Note: the PDK is modified. The flow below ran on ASAP7 with modified .lib files, in which the cells' delays, pin capacitances and power were randomly rescaled. The results are therefore not those of the original ASAP7. The other PDK files (.lef, .gds, wire RC) are unchanged.

[config.mk]
export PLATFORM = asap7
export DESIGN_NAME = shift_deserializer
export DESIGN_NICKNAME = d
export VERILOG_FILES = /design/src/rtl/shift_deserializer.sv
export SDC_FILE = /design/constraint.sdc
export NUM_CORES = 1
export LEC_CHECK = 0
export BUFFER_PORTS_ARGS = -buffer_cell BUFx2_ASAP7_75t_R
export CELL_PAD_IN_SITES_DETAIL_PLACEMENT = 0
export CELL_PAD_IN_SITES_GLOBAL_PLACEMENT = 2
export CORE_MARGIN = 1
export CORE_UTILIZATION = 34
export CORNER = TC
export CTS_CLUSTER_SIZE = 30
export DETAILED_ROUTE_END_ITERATION = 16
export PLACE_DENSITY = 0.84
export RECOVER_POWER = 50
export REMOVE_ABC_BUFFERS = 1
export SLEW_MARGIN = 20
export SYNTH_ARGS = -nofsm -noshare
export SYNTH_HDL_FRONTEND = slang
export SYNTH_SLANG_ARGS = --single-unit
export TC_NLDM_LIB_FILES = /design/modified/asap7sc7p5t_AO_RVT_TT_nldm_211120.lib /design/modified/asap7sc7p5t_INVBUF_RVT_TT_nldm_220122.lib /design/modified/asap7sc7p5t_OA_RVT_TT_nldm_211120.lib /design/modified/asap7sc7p5t_SIMPLE_RVT_TT_nldm_211120.lib /design/modified/asap7sc7p5t_SEQ_RVT_TT_nldm_220123.lib
[constraint.sdc]
# times in ps, capacitances in fF
create_clock -name clk -period 331 [get_ports clk]
set_clock_uncertainty 10 [all_clocks]
set_input_delay 33.1 -clock clk [delete_from_list [all_inputs] [get_ports clk]]
set_output_delay 33.1 -clock clk [all_outputs]
set_load 3 [all_outputs]
[src/rtl/shift_deserializer.sv]
// Serial-to-parallel receiver: strobed bits are counted into a WIDTH-bit word, presented with valid/ack.
// Latency: p_valid rises one clock after the bit_en that carries the last bit of a frame.
// Backpressure: none toward the link; an unacked word is overwritten by the next one and ovr pulses.
module shift_deserializer #(
  parameter int WIDTH = 8
) (
  input  logic                       clk,
  input  logic                       reset,
  input  logic                       start,
  input  logic                       bit_en,
  input  logic                       sdata,
  input  logic                       msb_first,
  input  logic                       p_ack,
  output logic [WIDTH-1:0]           p_out,
  output logic                       p_valid,
  output logic                       busy,
  output logic [$clog2(WIDTH+1)-1:0] bit_cnt,
  output logic                       ovr,
  output logic                       frm_err
);

  localparam int CW = $clog2(WIDTH+1);

  typedef enum logic {
    IDLE = 1'b0,
    RECV = 1'b1
  } state_t;

  state_t           state_q, state_d;
  logic [WIDTH-1:0] sr_q, sr_d;
  logic [WIDTH-1:0] shifted;
  logic [WIDTH-1:0] pout_d;
  logic [CW-1:0]    cnt_d;
  logic             dir_q, dir_d;
  logic             pvalid_d, ovr_d, frm_d;
  logic             last_bit;

  // Shift register contents after accepting sdata in the direction latched at frame start.
  always_comb begin
    shifted = dir_q ? {sr_q[WIDTH-2:0], sdata} : {sdata, sr_q[WIDTH-1:1]};
  end

  // The bit that fills the word; only meaningful while receiving.
  always_comb begin
    last_bit = bit_en && (bit_cnt == CW'(WIDTH-1));
  end

  // Next-state and datapath: completion is evaluated first so a restart on the same edge
  // still delivers the finished word, then the restart overrides state and counter.
  always_comb begin
    state_d  = state_q;
    sr_d     = sr_q;
    cnt_d    = bit_cnt;
    dir_d    = dir_q;
    pout_d   = p_out;
    pvalid_d = p_valid;
    ovr_d    = 1'b0;
    frm_d    = 1'b0;

    if (p_valid && p_ack) begin
      pvalid_d = 1'b0;
    end

    case (state_q)
      IDLE: begin
        if (start) begin
          state_d = RECV;
          cnt_d   = '0;
          sr_d    = '0;
          dir_d   = msb_first;
        end
      end
      RECV: begin
        if (last_bit) begin
          pout_d   = shifted;
          pvalid_d = 1'b1;
          ovr_d    = p_valid && !p_ack;
          state_d  = IDLE;
          cnt_d    = '0;
          sr_d     = '0;
        end
        if (start) begin
          frm_d   = 1'b1;
          state_d = RECV;
          cnt_d   = '0;
          sr_d    = '0;
          dir_d   = msb_first;
        end else if (bit_en && !last_bit) begin
          sr_d  = shifted;
          cnt_d = bit_cnt + CW'(1);
        end
      end
      default: begin
        state_d = IDLE;
        cnt_d   = '0;
      end
    endcase
  end

  // State and output registers; reset discards any partial frame.
  always_ff @(posedge clk) begin
    if (reset) begin
      state_q <= IDLE;
      sr_q    <= '0;
      bit_cnt <= '0;
      dir_q   <= 1'b0;
      p_out   <= '0;
      p_valid <= 1'b0;
      ovr     <= 1'b0;
      frm_err <= 1'b0;
    end else begin
      state_q <= state_d;
      sr_q    <= sr_d;
      bit_cnt <= cnt_d;
      dir_q   <= dir_d;
      p_out   <= pout_d;
      p_valid <= pvalid_d;
      ovr     <= ovr_d;
      frm_err <= frm_d;
    end
  end

  assign busy = (state_q == RECV);

endmodule

[asap7_excerpts/config.mk]
# Some lines of asap7/config.mk
# The design's config.mk overrides what is set with ?=.
export DONT_USE_CELLS          = *x1p*_ASAP7* *xp*_ASAP7*
export DONT_USE_CELLS          += SDF* ICG*
export IO_PLACER_H             ?= M4
export IO_PLACER_V             ?= M5
export MIN_ROUTING_LAYER       ?= M2
export MIN_CLK_ROUTING_LAYER   ?= M4
export MAX_ROUTING_LAYER       ?= M7
[asap7_excerpts/tech.lef]
# Some lines of asap7/lef/asap7_tech_1x_201209.lef
LAYER M2
  TYPE ROUTING ;
  DIRECTION HORIZONTAL ;
  WIDTH 0.018 ;
  PITCH 0.045 0.036 ;
END M2
LAYER M3
  TYPE ROUTING ;
  DIRECTION VERTICAL ;
  PITCH 0.036 ;
  WIDTH 0.018 ;
END M3
LAYER M4
  TYPE ROUTING ;
  DIRECTION HORIZONTAL ;
  PITCH 0.048 ;
  WIDTH 0.024 ;
END M4
LAYER M5
  TYPE ROUTING ;
  DIRECTION VERTICAL ;
  PITCH 0.048 ;
  WIDTH 0.024 ;
END M5
LAYER M6
  TYPE ROUTING ;
  DIRECTION HORIZONTAL ;
  PITCH 0.064 ;
  WIDTH 0.032 ;
END M6
LAYER M7
  TYPE ROUTING ;
  DIRECTION VERTICAL ;
  PITCH 0.064 ;
  WIDTH 0.032 ;
  TYPE ROUTING ;
  DIRECTION VERTICAL ;
END M7
# Some lines of asap7/lef/asap7sc7p5t_28_R_1x_220121a.lef
SITE asap7sc7p5t
  CLASS CORE ;
  SIZE 0.054 BY 0.270 ;
END asap7sc7p5t
[asap7_excerpts/setRC.tcl]
# Some lines of asap7/setRC.tcl
# Resistance in kohm and capacitance in fF, per um of wire. Final timing uses extracted values instead.
set_layer_rc -layer M2 -resistance 4.62311E-02 -capacitance 1.84542E-01
set_layer_rc -layer M3 -resistance 3.63251E-02 -capacitance 1.53955E-01
set_layer_rc -layer M4 -resistance 2.03083E-02 -capacitance 1.89434E-01
set_layer_rc -layer M5 -resistance 1.93005E-02 -capacitance 1.71593E-01
set_layer_rc -layer M6 -resistance 1.18619E-02 -capacitance 1.76146E-01
set_layer_rc -layer M7 -resistance 1.25311E-02 -capacitance 1.47030E-01
set_wire_rc -signal -resistance 3.23151E-02 -capacitance 1.73323E-01
set_wire_rc -clock -resistance 5.13971E-02 -capacitance 1.44549E-01
[asap7_excerpts/modified/cells.lib]
/* modified .lib: these are not the original PDK's values */
/* Excerpt of the modified library that the flow read. Cells: for some kinds of gate, the type with
   the most total area after synthesis of the first run. It also covers part of the worst setup path
   after layout of the first run. Delay tables are given for some arcs of that path, cut to the rows
   and columns near its slews and loads. Where several tables fit an arc's edges, the slowest sets
   its delay; tables that set no delay on this path are left out. The other tables are samples, cut
   to their first index points. Units and nominal conditions, the same in each file, are given once.
   Everything else is left out. */
/* /design/modified/asap7sc7p5t_AO_RVT_TT_nldm_211120.lib (modified) */
library (asap7sc7p5t_AO_RVT_TT_nldm_211120) {
  delay_model : table_lookup;
  capacitive_load_unit (1,ff);
  leakage_power_unit : "1pW";
  time_unit : "1ps";
  voltage_unit : "1V";
  nom_voltage : 0.7;
  lu_table_template (delay_template_7x7_x1) {
    variable_1 : input_net_transition;
    variable_2 : total_output_net_capacitance;
  }
  cell (AO32x1_ASAP7_75t_R) {
    area : 0.11664;
    leakage_power () {
      value : 123.706;
    }
    pin (Y) {
      direction : output;
      function : "(A1 * A2 * A3) + (B1 * B2)";
      timing () {
        related_pin : "A1";
        timing_sense : positive_unate;
        timing_type : combinational;
        cell_rise (delay_template_7x7_x1) {
          index_1 ("5, 10, 20");
          index_2 ("0.72, 1.44, 2.88");
          values ( \
            "27.2653, 31.7873, 39.7103", \
            "28.8587, 33.4469, 41.3669", \
            "32.639, 37.215, 45.1345" \
          );
        }
      }
    }
    pin (A1) {
      direction : input;
      capacitance : 0.522495;
      rise_capacitance : 0.518451;
      fall_capacitance : 0.522495;
    }
    pin (A2) {
      direction : input;
      capacitance : 0.433547;
      rise_capacitance : 0.433547;
      fall_capacitance : 0.429709;
    }
    pin (A3) {
      direction : input;
      capacitance : 0.48394;
      rise_capacitance : 0.48394;
      fall_capacitance : 0.479493;
    }
    pin (B1) {
      direction : input;
      capacitance : 0.460773;
      rise_capacitance : 0.460773;
      fall_capacitance : 0.460758;
    }
    pin (B2) {
      direction : input;
      capacitance : 0.417178;
      rise_capacitance : 0.417178;
      fall_capacitance : 0.411293;
    }
  }
}
/* /design/modified/asap7sc7p5t_INVBUF_RVT_TT_nldm_220122.lib (modified) */
library (asap7sc7p5t_INVBUF_RVT_TT_nldm_211120) {
  lu_table_template (delay_template_7x7_x1) {
    variable_1 : input_net_transition;
    variable_2 : total_output_net_capacitance;
  }
  cell (BUFx2_ASAP7_75t_R) {
    area : 0.0729;
    leakage_power () {
      value : 166.44;
    }
    pin (Y) {
      direction : output;
      function : "A";
    }
    pin (A) {
      direction : input;
      capacitance : 0.753333;
      rise_capacitance : 0.753333;
      fall_capacitance : 0.753264;
    }
  }
  cell (BUFx3_ASAP7_75t_R) {
    area : 0.08748;
    pin (Y) {
      direction : output;
      function : "A";
      timing () {
        related_pin : "A";
        timing_sense : positive_unate;
        timing_type : combinational;
        cell_fall (delay_template_7x7_x1) {
          index_1 ("20, 40");
          index_2 ("5.76, 11.52");
          values ( \
            "28.5323, 35.1656", \
            "35.1063, 41.9376" \
          );
        }
      }
    }
    pin (A) {
      direction : input;
      capacitance : 0.887722;
      rise_capacitance : 0.887722;
      fall_capacitance : 0.887688;
    }
  }
  cell (INVx1_ASAP7_75t_R) {
    area : 0.04374;
    leakage_power () {
      value : 48.0893;
    }
    pin (Y) {
      direction : output;
      function : "!A";
      timing () {
        related_pin : "A";
        timing_sense : negative_unate;
        timing_type : combinational;
        cell_rise (delay_template_7x7_x1) {
          index_1 ("5, 10");
          index_2 ("0.72, 1.44, 2.88");
          values ( \
            "7.18344, 10.2349, 16.1985", \
            "9.04733, 12.0805, 18.0054" \
          );
        }
      }
    }
    pin (A) {
      direction : input;
      capacitance : 0.613729;
      rise_capacitance : 0.613729;
      fall_capacitance : 0.613451;
    }
  }
}
/* /design/modified/asap7sc7p5t_OA_RVT_TT_nldm_211120.lib (modified) */
library (asap7sc7p5t_OA_RVT_TT_nldm_211120) {
  lu_table_template (delay_template_7x7_x1) {
    variable_1 : input_net_transition;
    variable_2 : total_output_net_capacitance;
  }
  power_lut_template (power_template_7x7_x1) {
    variable_1 : input_transition_time;
    variable_2 : total_output_net_capacitance;
  }
  cell (OA211x2_ASAP7_75t_R) {
    area : 0.11664;
    pin (Y) {
      direction : output;
      function : "(A1 * B * C) + (A2 * B * C)";
      timing () {
        related_pin : "B";
        timing_sense : positive_unate;
        timing_type : combinational;
        when : "(A1 * !A2 * C)";
        cell_rise (delay_template_7x7_x1) {
          index_1 ("10, 20, 40");
          index_2 ("1.44, 2.88");
          values ( \
            "31.5388, 36.1778", \
            "34.2176, 38.8544", \
            "39.5082, 44.0596" \
          );
        }
      }
    }
    pin (A1) {
      direction : input;
      capacitance : 0.63452;
      rise_capacitance : 0.62806;
      fall_capacitance : 0.63452;
    }
    pin (A2) {
      direction : input;
      capacitance : 0.67198;
      rise_capacitance : 0.671646;
      fall_capacitance : 0.67198;
    }
    pin (B) {
      direction : input;
      capacitance : 0.511956;
      rise_capacitance : 0.511956;
      fall_capacitance : 0.503814;
    }
    pin (C) {
      direction : input;
      capacitance : 0.52579;
      rise_capacitance : 0.52579;
      fall_capacitance : 0.514613;
    }
  }
  cell (OA21x2_ASAP7_75t_R) {
    area : 0.10206;
    leakage_power () {
      value : 174.266;
    }
    pin (Y) {
      direction : output;
      function : "(A1 * B) + (A2 * B)";
      internal_power () {
        related_pin : "B";
        when : "(!A1 * A2)";
        rise_power (power_template_7x7_x1) {
          index_1 ("5, 10, 20");
          index_2 ("1.44, 2.88");
          values ( \
            "0.205958, 0.215911", \
            "0.201568, 0.21122", \
            "0.196606, 0.201074" \
          );
        }
      }
    }
    pin (A1) {
      direction : input;
      capacitance : 0.721089;
      rise_capacitance : 0.711288;
      fall_capacitance : 0.721089;
    }
    pin (A2) {
      direction : input;
      capacitance : 0.760358;
      rise_capacitance : 0.759101;
      fall_capacitance : 0.760358;
    }
    pin (B) {
      direction : input;
      capacitance : 0.74445;
      rise_capacitance : 0.74445;
      fall_capacitance : 0.734644;
    }
  }
}
/* /design/modified/asap7sc7p5t_SIMPLE_RVT_TT_nldm_211120.lib (modified) */
library (asap7sc7p5t_SIMPLE_RVT_TT_nldm_211120) {
  lu_table_template (delay_template_7x7_x1) {
    variable_1 : input_net_transition;
    variable_2 : total_output_net_capacitance;
  }
  power_lut_template (power_template_7x7_x1) {
    variable_1 : input_transition_time;
    variable_2 : total_output_net_capacitance;
  }
  cell (AND2x2_ASAP7_75t_R) {
    area : 0.08748;
    leakage_power () {
      value : 238.16;
    }
    pin (Y) {
      direction : output;
      function : "(A * B)";
      timing () {
        related_pin : "A";
        timing_sense : positive_unate;
        timing_type : combinational;
        cell_rise (delay_template_7x7_x1) {
          index_1 ("5, 10, 20");
          index_2 ("1.44, 2.88, 5.76");
          values ( \
            "20.6027, 24.4018, 31.0024", \
            "21.8869, 25.6746, 32.3006", \
            "24.3346, 28.1157, 34.7249" \
          );
        }
      }
      internal_power () {
        related_pin : "B";
        rise_power (power_template_7x7_x1) {
          index_1 ("5, 10, 20");
          index_2 ("1.44, 2.88, 5.76");
          values ( \
            "0.227626, 0.237931, 0.248483", \
            "0.22323, 0.233422, 0.244215", \
            "0.21531, 0.221225, 0.230638" \
          );
        }
      }
    }
    pin (A) {
      direction : input;
      capacitance : 0.623491;
      rise_capacitance : 0.623491;
      fall_capacitance : 0.606433;
    }
    pin (B) {
      direction : input;
      capacitance : 0.678955;
      rise_capacitance : 0.678572;
      fall_capacitance : 0.678955;
    }
  }
  cell (NAND2x1_ASAP7_75t_R) {
    area : 0.08748;
    leakage_power () {
      value : 71.1637;
    }
    pin (Y) {
      direction : output;
      function : "(!A) + (!B)";
      timing () {
        related_pin : "B";
        timing_sense : negative_unate;
        timing_type : combinational;
        cell_rise (delay_template_7x7_x1) {
          index_1 ("10, 20, 40");
          index_2 ("0.72, 1.44");
          values ( \
            "9.85714, 12.7735", \
            "12.9091, 16.2765", \
            "17.2426, 21.8369" \
          );
        }
      }
    }
    pin (A) {
      direction : input;
      capacitance : 1.0793;
      rise_capacitance : 1.0793;
      fall_capacitance : 1.03983;
    }
    pin (B) {
      direction : input;
      capacitance : 1.07946;
      rise_capacitance : 1.07784;
      fall_capacitance : 1.07946;
    }
  }
  cell (NOR2x1_ASAP7_75t_R) {
    area : 0.08748;
    leakage_power () {
      value : 113.247;
    }
    pin (Y) {
      direction : output;
      function : "(!A * !B)";
      timing () {
        related_pin : "A";
        timing_sense : negative_unate;
        timing_type : combinational;
        cell_rise (delay_template_7x7_x1) {
          index_1 ("5, 10, 20");
          index_2 ("0.72, 1.44, 2.88");
          values ( \
            "13.7693, 17.9317, 26.1318", \
            "16, 20.1953, 28.438", \
            "19.5418, 24.2101, 32.497" \
          );
        }
      }
    }
    pin (A) {
      direction : input;
      capacitance : 0.971319;
      rise_capacitance : 0.934831;
      fall_capacitance : 0.971319;
    }
    pin (B) {
      direction : input;
      capacitance : 0.986665;
      rise_capacitance : 0.986665;
      fall_capacitance : 0.984269;
    }
  }
  cell (OR3x1_ASAP7_75t_R) {
    area : 0.08748;
    leakage_power () {
      value : 161.022;
    }
    pin (Y) {
      direction : output;
      function : "(A) + (B) + (C)";
    }
    pin (A) {
      direction : input;
      capacitance : 0.822198;
      rise_capacitance : 0.822198;
      fall_capacitance : 0.819283;
    }
    pin (B) {
      direction : input;
      capacitance : 0.768756;
      rise_capacitance : 0.753023;
      fall_capacitance : 0.768756;
    }
    pin (C) {
      direction : input;
      capacitance : 0.769154;
      rise_capacitance : 0.751952;
      fall_capacitance : 0.769154;
    }
  }
  cell (OR4x2_ASAP7_75t_R) {
    area : 0.11664;
    pin (Y) {
      direction : output;
      function : "(A) + (B) + (C) + (D)";
      timing () {
        related_pin : "D";
        timing_sense : positive_unate;
        timing_type : combinational;
        cell_fall (delay_template_7x7_x1) {
          index_1 ("10, 20, 40, 80");
          index_2 ("1.44, 2.88");
          values ( \
            "63.2189, 69.634", \
            "65.7508, 72.1457", \
            "70.3238, 76.7353", \
            "77.9284, 84.4612" \
          );
        }
      }
    }
    pin (A) {
      direction : input;
      capacitance : 0.82601;
      rise_capacitance : 0.82601;
      fall_capacitance : 0.824599;
    }
    pin (B) {
      direction : input;
      capacitance : 0.766692;
      rise_capacitance : 0.750403;
      fall_capacitance : 0.766692;
    }
    pin (C) {
      direction : input;
      capacitance : 0.76217;
      rise_capacitance : 0.746354;
      fall_capacitance : 0.76217;
    }
    pin (D) {
      direction : input;
      capacitance : 0.786376;
      rise_capacitance : 0.769275;
      fall_capacitance : 0.786376;
    }
  }
  cell (XNOR2x2_ASAP7_75t_R) {
    area : 0.16038;
    leakage_power () {
      value : 191.595;
    }
    pin (Y) {
      direction : output;
      function : "(A * B) + (!A * !B)";
      timing () {
        related_pin : "A";
        timing_sense : positive_unate;
        timing_type : combinational;
        when : "B";
        cell_rise (delay_template_7x7_x1) {
          index_1 ("5, 10");
          index_2 ("1.44, 2.88");
          values ( \
            "27.9301, 32.6437", \
            "29.4028, 34.1157" \
          );
        }
      }
    }
    pin (A) {
      direction : input;
      capacitance : 1.00183;
      rise_capacitance : 0.997445;
      fall_capacitance : 1.00183;
    }
    pin (B) {
      direction : input;
      capacitance : 0.968558;
      rise_capacitance : 0.968558;
      fall_capacitance : 0.860843;
    }
  }
}
/* /design/modified/asap7sc7p5t_SEQ_RVT_TT_nldm_220123.lib (modified) */
library (asap7sc7p5t_SEQ_RVT_TT_nldm_220123) {
  lu_table_template (delay_template_7x7) {
    variable_1 : input_net_transition;
    variable_2 : total_output_net_capacitance;
  }
  power_lut_template (passive_power_template_7x1) {
    variable_1 : input_transition_time;
  }
  cell (DFFHQNx1_ASAP7_75t_R) {
    area : 0.2916;
    leakage_power () {
      value : 284.874;
    }
    pin (QN) {
      direction : output;
      function : "IQN";
      timing () {
        related_pin : "CLK";
        timing_sense : non_unate;
        timing_type : rising_edge;
        cell_fall (delay_template_7x7) {
          index_1 ("40, 80, 160");
          index_2 ("2.88, 5.76");
          values ( \
            "72.3654, 85.2946", \
            "80.4161, 93.3532", \
            "91.2638, 104.202" \
          );
        }
      }
    }
    pin (CLK) {
      direction : input;
      capacitance : 0.450999;
      rise_capacitance : 0.450744;
      fall_capacitance : 0.450999;
      internal_power () {
        when : "(!D * !QN)";
        fall_power (passive_power_template_7x1) {
          index_1 ("5, 10, 20");
          values ( \
            "0.482023, 0.47914, 0.474185" \
          );
        }
      }
    }
    pin (D) {
      direction : input;
      capacitance : 0.530881;
      rise_capacitance : 0.530881;
      fall_capacitance : 0.527921;
    }
    ff (IQN,IQNN) {
      clocked_on : "CLK";
      next_state : "!D";
    }
  }
}
The following results are with the modified .lib, not the original.
After elaboration in Yosys (flattened, before gate mapping)
Index checks and enable logic that the tools add are counted.
{"block": "op_classes", "reduce_logical": 10, "addsub": 1, "bitwise_logic": 2, "n_mux": 19, "n_eq_ne": 3}
{"operator": "two-way mux 8 bit", "count": 5}
{"operator": "two-way mux 4 bit", "count": 4}
{"operator": "one-hot mux 8 bit (2 select lines)", "count": 1}
{"operator": "one-hot mux 4 bit (2 select lines)", "count": 1}
{"operator": "two-way mux 1 bit", "count": 7}
{"operator": "adder 4 x 1 -> 4 bit, second input constant", "count": 1}
{"operator": "equality test 4 x 3 -> 1 bit, second input constant", "count": 1}
{"operator": "logical AND 1 bit", "count": 4}
{"operator": "!= test 4 x 2 -> 1 bit, second input constant", "count": 1}
{"operator": "AND reduction 2 bit", "count": 2}
{"operator": "OR reduction 3 bit", "count": 1}
{"operator": "zero test 1 bit", "count": 2}
{"operator": "!= test 2 bit, second input constant", "count": 1}
{"operator": "inverter 1 bit", "count": 2}
{"operator": "one-hot mux 1 bit (2 select lines)", "count": 1}
{"operator": "OR reduction 2 bit", "count": 1}
{"block": "word_totals", "wordCells": 43, "output_inout_bits": 16, "reg_bits": 25, "in_bits": 7}

Logic depth before layout (Yosys ltp)
Gate-level depths: netlist of the first run.
{"block": "depth", "depth_word": 7, "mapped_depth": 5, "mapped_depth_nobuf": 4}

Least setup slack after synthesis of the first run
OpenSTA, ideal clock, no wires.
{"block": "synth_timing", "path_kind": "reg2reg", "startpoint": "reg bit_cnt[0]", "endpoint": "reg p_out[7]", "stages_incl_launch_ff": 5, "t_arrival_ps": 294.5, "period_less_slack_ps": 311.9, "path_buffers": 0, "setup_time_ps": 7.4, "slack_ps": 19.1, "required_ps": 313.6, "path_cell_list": "DFFHQNx1 -> OR3x1 -> OR4x2 -> OR2x2 -> OA211x2"}
{"block": "synth_via", "elab_chain_cells": 3}
{"item": "from (decl)", "line": "17", "text": "output logic [$clog2(WIDTH+1)-1:0] bit_cnt,"}
{"item": "from (signal assigned)", "line": "114", "text": "bit_cnt <= cnt_d;"}
{"item": "equality test 4 x 3 -> 1 bit", "line": "45", "text": "last_bit = bit_en && (bit_cnt == CW'(WIDTH-1));"}
{"item": "logical AND 1 bit", "line": "45"}
{"item": "AND reduction 2 bit (no line)"}
{"item": "to (signal assigned)", "line": "116", "text": "p_out <= pout_d;"}
{"item": "to (decl)", "line": "14", "text": "output logic [WIDTH-1:0] p_out,"}
Every way passes these cells.
A chain may end at the register's enable or synchronous reset.

Worst setup path after layout of the first run
{"block": "layout_timing", "startpoint": "reg bit_cnt[2]", "endpoint": "reg p_out[0]"}
The elaborated chain is that of the path after synthesis.

Cells and area after synthesis of the first run, for the excerpt's cell types
{"cell": "DFFHQNx1", "count": 25, "area_um2": 7.290}
{"cell": "AND2x2", "count": 17, "area_um2": 1.487}
{"cell": "OA21x2", "count": 13, "area_um2": 1.327}
{"cell": "INVx1", "count": 29, "area_um2": 1.268}
{"cell": "AO32x1", "count": 8, "area_um2": 0.933}
{"cell": "NAND2x1", "count": 10, "area_um2": 0.875}
{"cell": "OA211x2", "count": 5, "area_um2": 0.583}
{"cell": "NOR2x1", "count": 4, "area_um2": 0.350}
{"cell": "OR3x1", "count": 2, "area_um2": 0.175}
{"cell": "XNOR2x2", "count": 1, "area_um2": 0.160}
{"cell": "BUFx2", "count": 2, "area_um2": 0.146}
{"cell": "OR4x2", "count": 1, "area_um2": 0.117}
{"cell": "types not in the excerpt (8)", "count": 10, "area_um2": 1.021}
{"cell": "total", "count": 127, "area_um2": 15.732}

Cell delays on the worst setup path of the routed design of the first run
Extracted parasitics: loads include the wires, and delays are computed at the effective capacitance, not at the whole load.
{"block": "layout_path_start", "path_kind": "reg2reg", "launch_clock_arrival_ps": 52.5}
{"cell": "DFFHQNx1", "pins": "CLK -> QN", "edges": "rise -> fall", "wire_delay_in_ps": 0.0, "input_slew_ps": 40.9, "fanout": 4, "load_fF": 3.33, "arc_delay_ps": 74.5, "out_arrival_ps": 127.0}
{"cell": "OR3x1", "pins": "A -> Y", "edges": "fall -> fall", "wire_delay_in_ps": 0.1, "input_slew_ps": 40.1, "fanout": 3, "load_fF": 2.42, "arc_delay_ps": 58.2, "out_arrival_ps": 185.3}
{"cell": "OR4x2", "pins": "D -> Y", "edges": "fall -> fall", "wire_delay_in_ps": 0.2, "input_slew_ps": 32.9, "fanout": 2, "load_fF": 1.92, "arc_delay_ps": 70.8, "out_arrival_ps": 256.2}
{"cell": "BUFx3", "pins": "A -> Y", "edges": "fall -> fall", "wire_delay_in_ps": 0.2, "input_slew_ps": 26.3, "fanout": 8, "load_fF": 6.79, "arc_delay_ps": 31.5, "out_arrival_ps": 287.9}
{"cell": "NAND2x1", "pins": "B -> Y", "edges": "fall -> rise", "wire_delay_in_ps": 0.7, "input_slew_ps": 21.4, "fanout": 1, "load_fF": 0.63, "arc_delay_ps": 12.8, "out_arrival_ps": 301.4}
{"cell": "OA211x2", "pins": "B -> Y", "edges": "rise -> rise", "wire_delay_in_ps": 0.0, "input_slew_ps": 16.5, "fanout": 1, "load_fF": 0.60, "arc_delay_ps": 30.6, "out_arrival_ps": 332.0}
{"block": "layout_capture", "t_arrival_ps": 332.0, "required_ps": 365.3, "slack_ps": 33.3}

The following results are with the modified .lib, not the original.
==> results of run 1 <==
power by group through the flow:
stage | Clock, mW | Sequential, mW | Combinational [mW]
2_1_floorplan | 0 | 0.0814 | 0.0104
3_3_place_gp | 0 | 0.0803 | 0.0165
3_5_place_dp | 0 | 0.0803 | 0.0167
4_1_cts | 0.0400 | 0.0769 | 0.0172
5_1_grt | 0.0429 | 0.0769 | 0.0180
6_report | 0.0387 | 0.0769 | 0.0172
worst min-delay path, cell delays in order:
cell,delay (ps)
BUFx2,18
OR5x1,28
INVx1,8
final cells by class:
class	instances	area share [%]
Multi-Input combinational cell	71	36.2
Timing Repair Buffer	29	11.2
Inverter	29	6.53
Clock buffer	3	1.13
Clock inverter	1	0.225
Tap cell	48	7.21
Sequential cell	25	37.5
metrics by stage:
stage,cells,hold slack [ps]
after floorplan,125,30.6
after global placement,200,56.7
after detailed placement,200,57.0
after CTS,206,1.50
after global routing,206,1.05
final,206,3.12
Yosys cell counts (2+ instances only):
cell,count,area (um2)
OA21x2,13,1.33
OR3x1,2,0.175
AND2x2,17,1.49
AND3x1,2,0.175
INVx1,29,1.27
BUFx2,2,0.146
AO32x1,8,0.933
OA211x2,5,0.583
NOR2x1,4,0.350
AO21x1,2,0.175
NAND2x1,10,0.875
DFFHQNx1,25,7.29
state kept, by name, indices dropped and copies added (netlist names):
name	count
p_out	8
p_valid	1
frm_err	1
dir_q	1
busy	1
bit_cnt	4
ovr	1
sr_q	8
cell families after synthesis:
| logic type | count (synthesis) |
|---|---|
| simple gates | 40 |
| buf+inv | 31 |
| compound gates | 30 |
| flops | 25 |
| xor+xnor | 1 |
path summary, 6_finish.rpt:
check	from	to	slack [ps]	cells past startpoint
max	bit_cnt[2]	p_out[0]	33	5
min	reset	ovr	3	3
max reg2reg	bit_cnt[2]	p_out[0]	33	5
min reg2reg	sr_q[0]	sr_q[0]	61	2
cell usage in the layout (no fill, tap or decap), types with 2 or more instances in the layout:
cell type,Yosys,routed
OR3x1,2,2
AO32x1,8,8
OA21x2,13,13
AND3x1,2,2
INVx1,29,30
AND2x2,17,17
DFFHQNx1,25,25
NOR2x1,4,4
AO21x1,2,2
BUFx2,2,28
OA211x2,5,5
NAND2x1,10,10
BUFx3,0,4
routing by layer:
metal,vias up,track usage (%)
M1,477,-
M2,590,10.3
M3,48,8.20
M4,22,1.34
M5,0,3.48
M6,0,0
M7,-,0
==> impl_metrics.csv, run 1 <==
group,metric,value,unit
outcome,run_status,"finished clean",
die,die_width,8.80,um
setup_path,crit_buf_inv,1,
sta,timing.max_slew.rel_slack,74.2,%
final_layout,flow.area_growth_from_synthesis,23.4,%
power_and_ir_drop,cellInternalPower,0.0960,mW
yosys,postSynthRegisterBits,25,
clock_tree,insertion_delay,52,ps
power_and_ir_drop,clockPowerShare,29.2,%
yosys,post_synth_instance_area,15.7,um2
sta,fin_tns_setup,0,ps
clock_tree,clock_slew_at_reported_path_ffs,41,ps
route,detail_route.iter0.violations,37,
clock_tree,cts_tree,"built",
setup_path,crit_path_top_delay_cell,"DFFHQNx1",
global_route,grt_first_pass_wirelength,457,um
die,placement_rows,24,
setup_path,path_max_fanout,8,
setup_path,critical_path.max_stage_delay,75,ps
route,detail_route.wl_per_cell,1.34,um
yosys,yosys.area_share.xor_xnor,1.02,%
clock_tree,root_buffer,"BUFx2",
final_layout,finalCoreUtilization,44.4,%
route,wl,276,um
setup_path,crit_chain,"OR3x1 > OR4x2 > BUFx3 > NAND2x1 > OA211x2",
placed_design,routabilityCongestion,0.483,
clock_tree,cts-root-to-sink-buffers,2,
route,detail_route.wirelength.m2,112,um
die,ios,23,
placed_design,dp_slack,33.8,ps
route,drc,0,
final_layout,final_net_count,166,
clock_tree,cts_post_setup_buffers_inserted,0,
yosys,synthAdderAreaFrac,0,%
route,top_routing_layer_in_use,"M5",
clock_tree,cts_sinks,25,
final_layout,antenna-diode-count,0,
setup_path,setup.worst_path.class,"reg2reg",
setup_path,critical_path_required,365,ps
yosys,yosys_warnings,1,
sta,final_hold_violations,0,
route,routed-wl-m3,126,um
global_route,globalRoute.totalOverflow,0,
die,die_y,8.80,um
sta,grt_setup_unrepaired,"false",
final_layout,layout-drive-gt1-share,44.3,%
yosys,synth_cell_types,20,
power_and_ir_drop,seq_power_share,57.9,%
power_and_ir_drop,worst_ir_drop_vdd,0.00129,V
global_route,first_global_vias,1062,
sta,finalSetupViolCount,0,
final_layout,multi_input_area,7.03,um2
sta,layout_setup_ws,33.3,ps
power_and_ir_drop,total_power,0.133,mW
placed_design,port_buffers,22,
clock_tree,cts_hold_repair.buffers,2,
hold_path,timing.hold.worst.class,"in2reg",
route,dr.pass1.iters,2,
route,vias_per_cell,5.52,
sta,layout_min_cycle_time,298,ps
yosys,syn_avg_cell_area,0.124,um2
global_route,maximum_number_of_pins_on_one_net_before_global_route_repair,14,
power_and_ir_drop,switching_power,0.0368,mW
setup_path,worstPathArrival,332,ps
yosys,postSynth.asyncResetShare,0,%
yosys,ys_dominant_reg_cell,"DFFHQNx1",
yosys,syn-instance-count,127,
yosys,synth_compound_gate_area_share,20.8,%
setup_path,critical-path-top-delay-family,"simple AND/OR/NAND/NOR gates",
global_route,globalRouteTotalUtil,4.73,%
power_and_ir_drop,pwr-share-comb,12.9,%
clock_tree,ctsHtreeMaxLevel,1,
final_layout,final_design_area_no_fill,19.4,um2
die,die-area,77.5,um2
sta,fmaxAchievable,3.36,GHz
clock_tree,post_cts.resized_instances,0,
clock_tree,cts_buf_count,3,
route,ant_nets,0,
sta,slew_violations,0,
run,max-cap-violations,0,
sta,timing_worst_slew_pin_value,82.7,ps
power_and_ir_drop,power.static_leakage,22.1,nW
yosys,main_combinational_cell_family_by_area_after_synthesis,"simple AND/OR/NAND/NOR gates",
die,coreArea,43.7,um2
final_layout,num-fill-cells,239,
power_and_ir_drop,netSwitchingFraction,27.7,%
final_layout,regArea,7.29,um2
setup_path,crit_end_element,"register",
yosys,share_of_synthesized_area_occupied_by_flip_flops_and_latches,46.3,%
sta,fin_crit_sh,89.9,%
yosys,synth_simple_gate_area_share,22.9,%
route,detailroute.wirelength.m4,14,um
setup_path,crit_path_start_kind,"register",
placed_design,total_placed_instance_area,19.0,um2
placed_design,dp.final_hpwl,216,um
die,floorplan.initialDensity,36.0,%
route,vias,1137,
power_and_ir_drop,power_density,6840,mW/mm2
Power figures use the tool's default switching activity.
==> run 2: changes to the inputs <==
==> constraint.sdc (replaced) <==
# times in ps, capacitances in fF
create_clock -name clk -period 341 [get_ports clk]
set_clock_uncertainty 10 [all_clocks]
set_input_delay 34.1 -clock clk [delete_from_list [all_inputs] [get_ports clk]]
set_output_delay 34.1 -clock clk [all_outputs]
set_load 3 [all_outputs]
The following results are with the modified .lib, not the original.
==> run 2 against run 1 <==
Compared with the run above:
- design area is 0.45% lower
- combinational power is 3% lower
- via count is 1.2% lower
- total power is 3.2% lower
==> impl_metrics.csv, run 2 (same netlist as run 1, synthesis figures left out) <==
group,metric,value,unit
route,drc,0,
route,vias_per_cell,5.48,
final_layout,reg_top3,"p_out: 8 flops, sr_q: 8 flops, bit_cnt: 4 flops",
setup_path,setup.worst_path.class,"reg2reg",
final_layout,final_net_count,165,
global_route,globalRouteTotalUtil,4.78,%
power_and_ir_drop,seq_power_share,58.0,%
final_layout,stdcell_count,205,
sta,layout_min_cycle_time,315,ps
sta,fin_tns_setup,0,ps
die,floorplan.initialDensity,36.0,%
setup_path,crit_end_element,"register",
final_layout,flow.area_growth_from_synthesis,22.9,%
outcome,run_status,"finished clean",
setup_path,critical_path_required,387,ps
global_route,grt_first_pass_wirelength,469,um
route,vias,1123,
die,die-area,77.5,um2
power_and_ir_drop,pwr-share-comb,12.9,%
placed_design,port_buffers,22,
route,detailroute.wirelength.m4,19,um
clock_tree,cts_buf_count,3,
route,wl,269,um
clock_tree,clock_slew_at_reported_path_ffs,40,ps
sta,final_hold_violations,0,
clock_tree,insertion_delay,52,ps
die,die_width,8.80,um
power_and_ir_drop,worst_ir_drop_vdd,0.00138,V
die,coreArea,43.7,um2
placed_design,dp_slack,24.0,ps
power_and_ir_drop,clockPowerShare,29.1,%
sta,layout_setup_ws,25.7,ps
route,routed-wl-m3,120,um
power_and_ir_drop,power.static_leakage,21.8,nW
power_and_ir_drop,netSwitchingFraction,27.5,%
sta,finalSetupViolCount,0,
clock_tree,cts_sinks,25,
hold_path,timing.hold.worst.class,"in2reg",
power_and_ir_drop,power_density,6650,mW/mm2
final_layout,final_common_cell,"INVx1",
power_and_ir_drop,total_power,0.128,mW
sta,fmaxAchievable,3.17,GHz
setup_path,crit_path_start_kind,"register",
clock_tree,cts_post_setup_buffers_inserted,0,
power_and_ir_drop,switching_power,0.0353,mW
sta,slew_violations,0,
route,ant_nets,0,
placed_design,placed_cells_incl_taps,199,
setup_path,path_max_fanout,9,
die,placement_rows,24,
sta,fin_crit_sh,92.5,%
sta,timing.max_slew.rel_slack,73.2,%
final_layout,layout-drive-gt1-share,43.9,%
final_layout,most-common-layout-cells,"30 x INVx1, 28 x BUFx2, 25 x DFFHQNx1, 17 x AND2x2, 13 x OA21x2",
run,max-cap-violations,0,
route,detail_route.wirelength.m2,110,um
clock_tree,cts_tree,"built",
power_and_ir_drop,cellInternalPower,0.0932,mW
sta,timing_worst_slew_pin_value,85.8,ps
route,detail_route.iter0.violations,17,
global_route,maximum_number_of_pins_on_one_net_before_global_route_repair,14,
route,detail_route.wl_per_cell,1.31,um
global_route,first_global_vias,1097,
placed_design,routabilityCongestion,0.486,
clock_tree,root_buffer,"BUFx2",
die,die_y,8.80,um
sta,grt_setup_unrepaired,"false",
die,ios,23,
clock_tree,ctsHtreeMaxLevel,1,
final_layout,antenna-diode-count,0,
route,dr.pass1.iters,2,
setup_path,worstPathArrival,361,ps
placed_design,dp.final_hpwl,217,um
clock_tree,cts-root-to-sink-buffers,2,
global_route,globalRoute.totalOverflow,0,
==> run 2: power groups by stage <==
| stage | clock [mW] | sequential, mW | combinational [mW] |
|---|---|---|---|
| after floorplan | 0 | 0.0790 | 0.0101 |
| after global placement | 0 | 0.0780 | 0.0161 |
| after detailed placement | 0 | 0.0780 | 0.0162 |
| after CTS | 0.0387 | 0.0746 | 0.0167 |
| after global routing | 0.0402 | 0.0746 | 0.0174 |
| final | 0.0373 | 0.0746 | 0.0166 |
==> run 2: repair_timing <==
item	in CTS	in global routing
endpoints found under the hold margin	3	0
setup endpoints to repair	0	0
gates resized for setup	0	0
hold buffers	2	0
==> run 2: worst paths after layout <==
kind / from / end / slack [ps] / depth (start not counted)
worst max register to register: bit_cnt[2] / p_out[7] / 26 / 4
worst max-delay path: bit_cnt[2] / p_out[7] / 26 / 4
worst min register to register: sr_q[0] / sr_q[0] / 59 / 2
worst min-delay path: reset / ovr / 5 / 3
==> run 2: cell type report <==
cell class	count	area, um2
fill	253	24.4
inverter	29	1.27
clock buffer	3	0.219
clock inverter	1	0.0437
sequential	25	7.29
multi-input combinational	71	7.03
timing repair buffer	28	2.08
tap	48	1.40
==> run 2: worst max-delay path, cell delays in order, from the launching register on <==
cell and delay (ps):
DFFHQNx1 75, OR3x1 58, OR4x2 91, OR2x2 45, OA211x2 40
==> run 2: through the flow <==
step           util (%)  area [um2]  hold WS (ps)
2_1_floorplan         -        15.6          31.6
3_3_place_gp       43.3        18.9          57.8
3_5_place_dp       43.3        18.9          58.0
4_1_cts            44.2        19.3          3.55
5_1_grt            44.2        19.3          3.85
6_report           44.2        19.3          4.83
==> run 2: per-layer routing <==
metal,part of all wire [%],GRT usage [%]
M2,41,10.5
M3,45,8.48
M4,7.1,1.72
M5,6.7,2.75
M6,0,0
M7,0,0
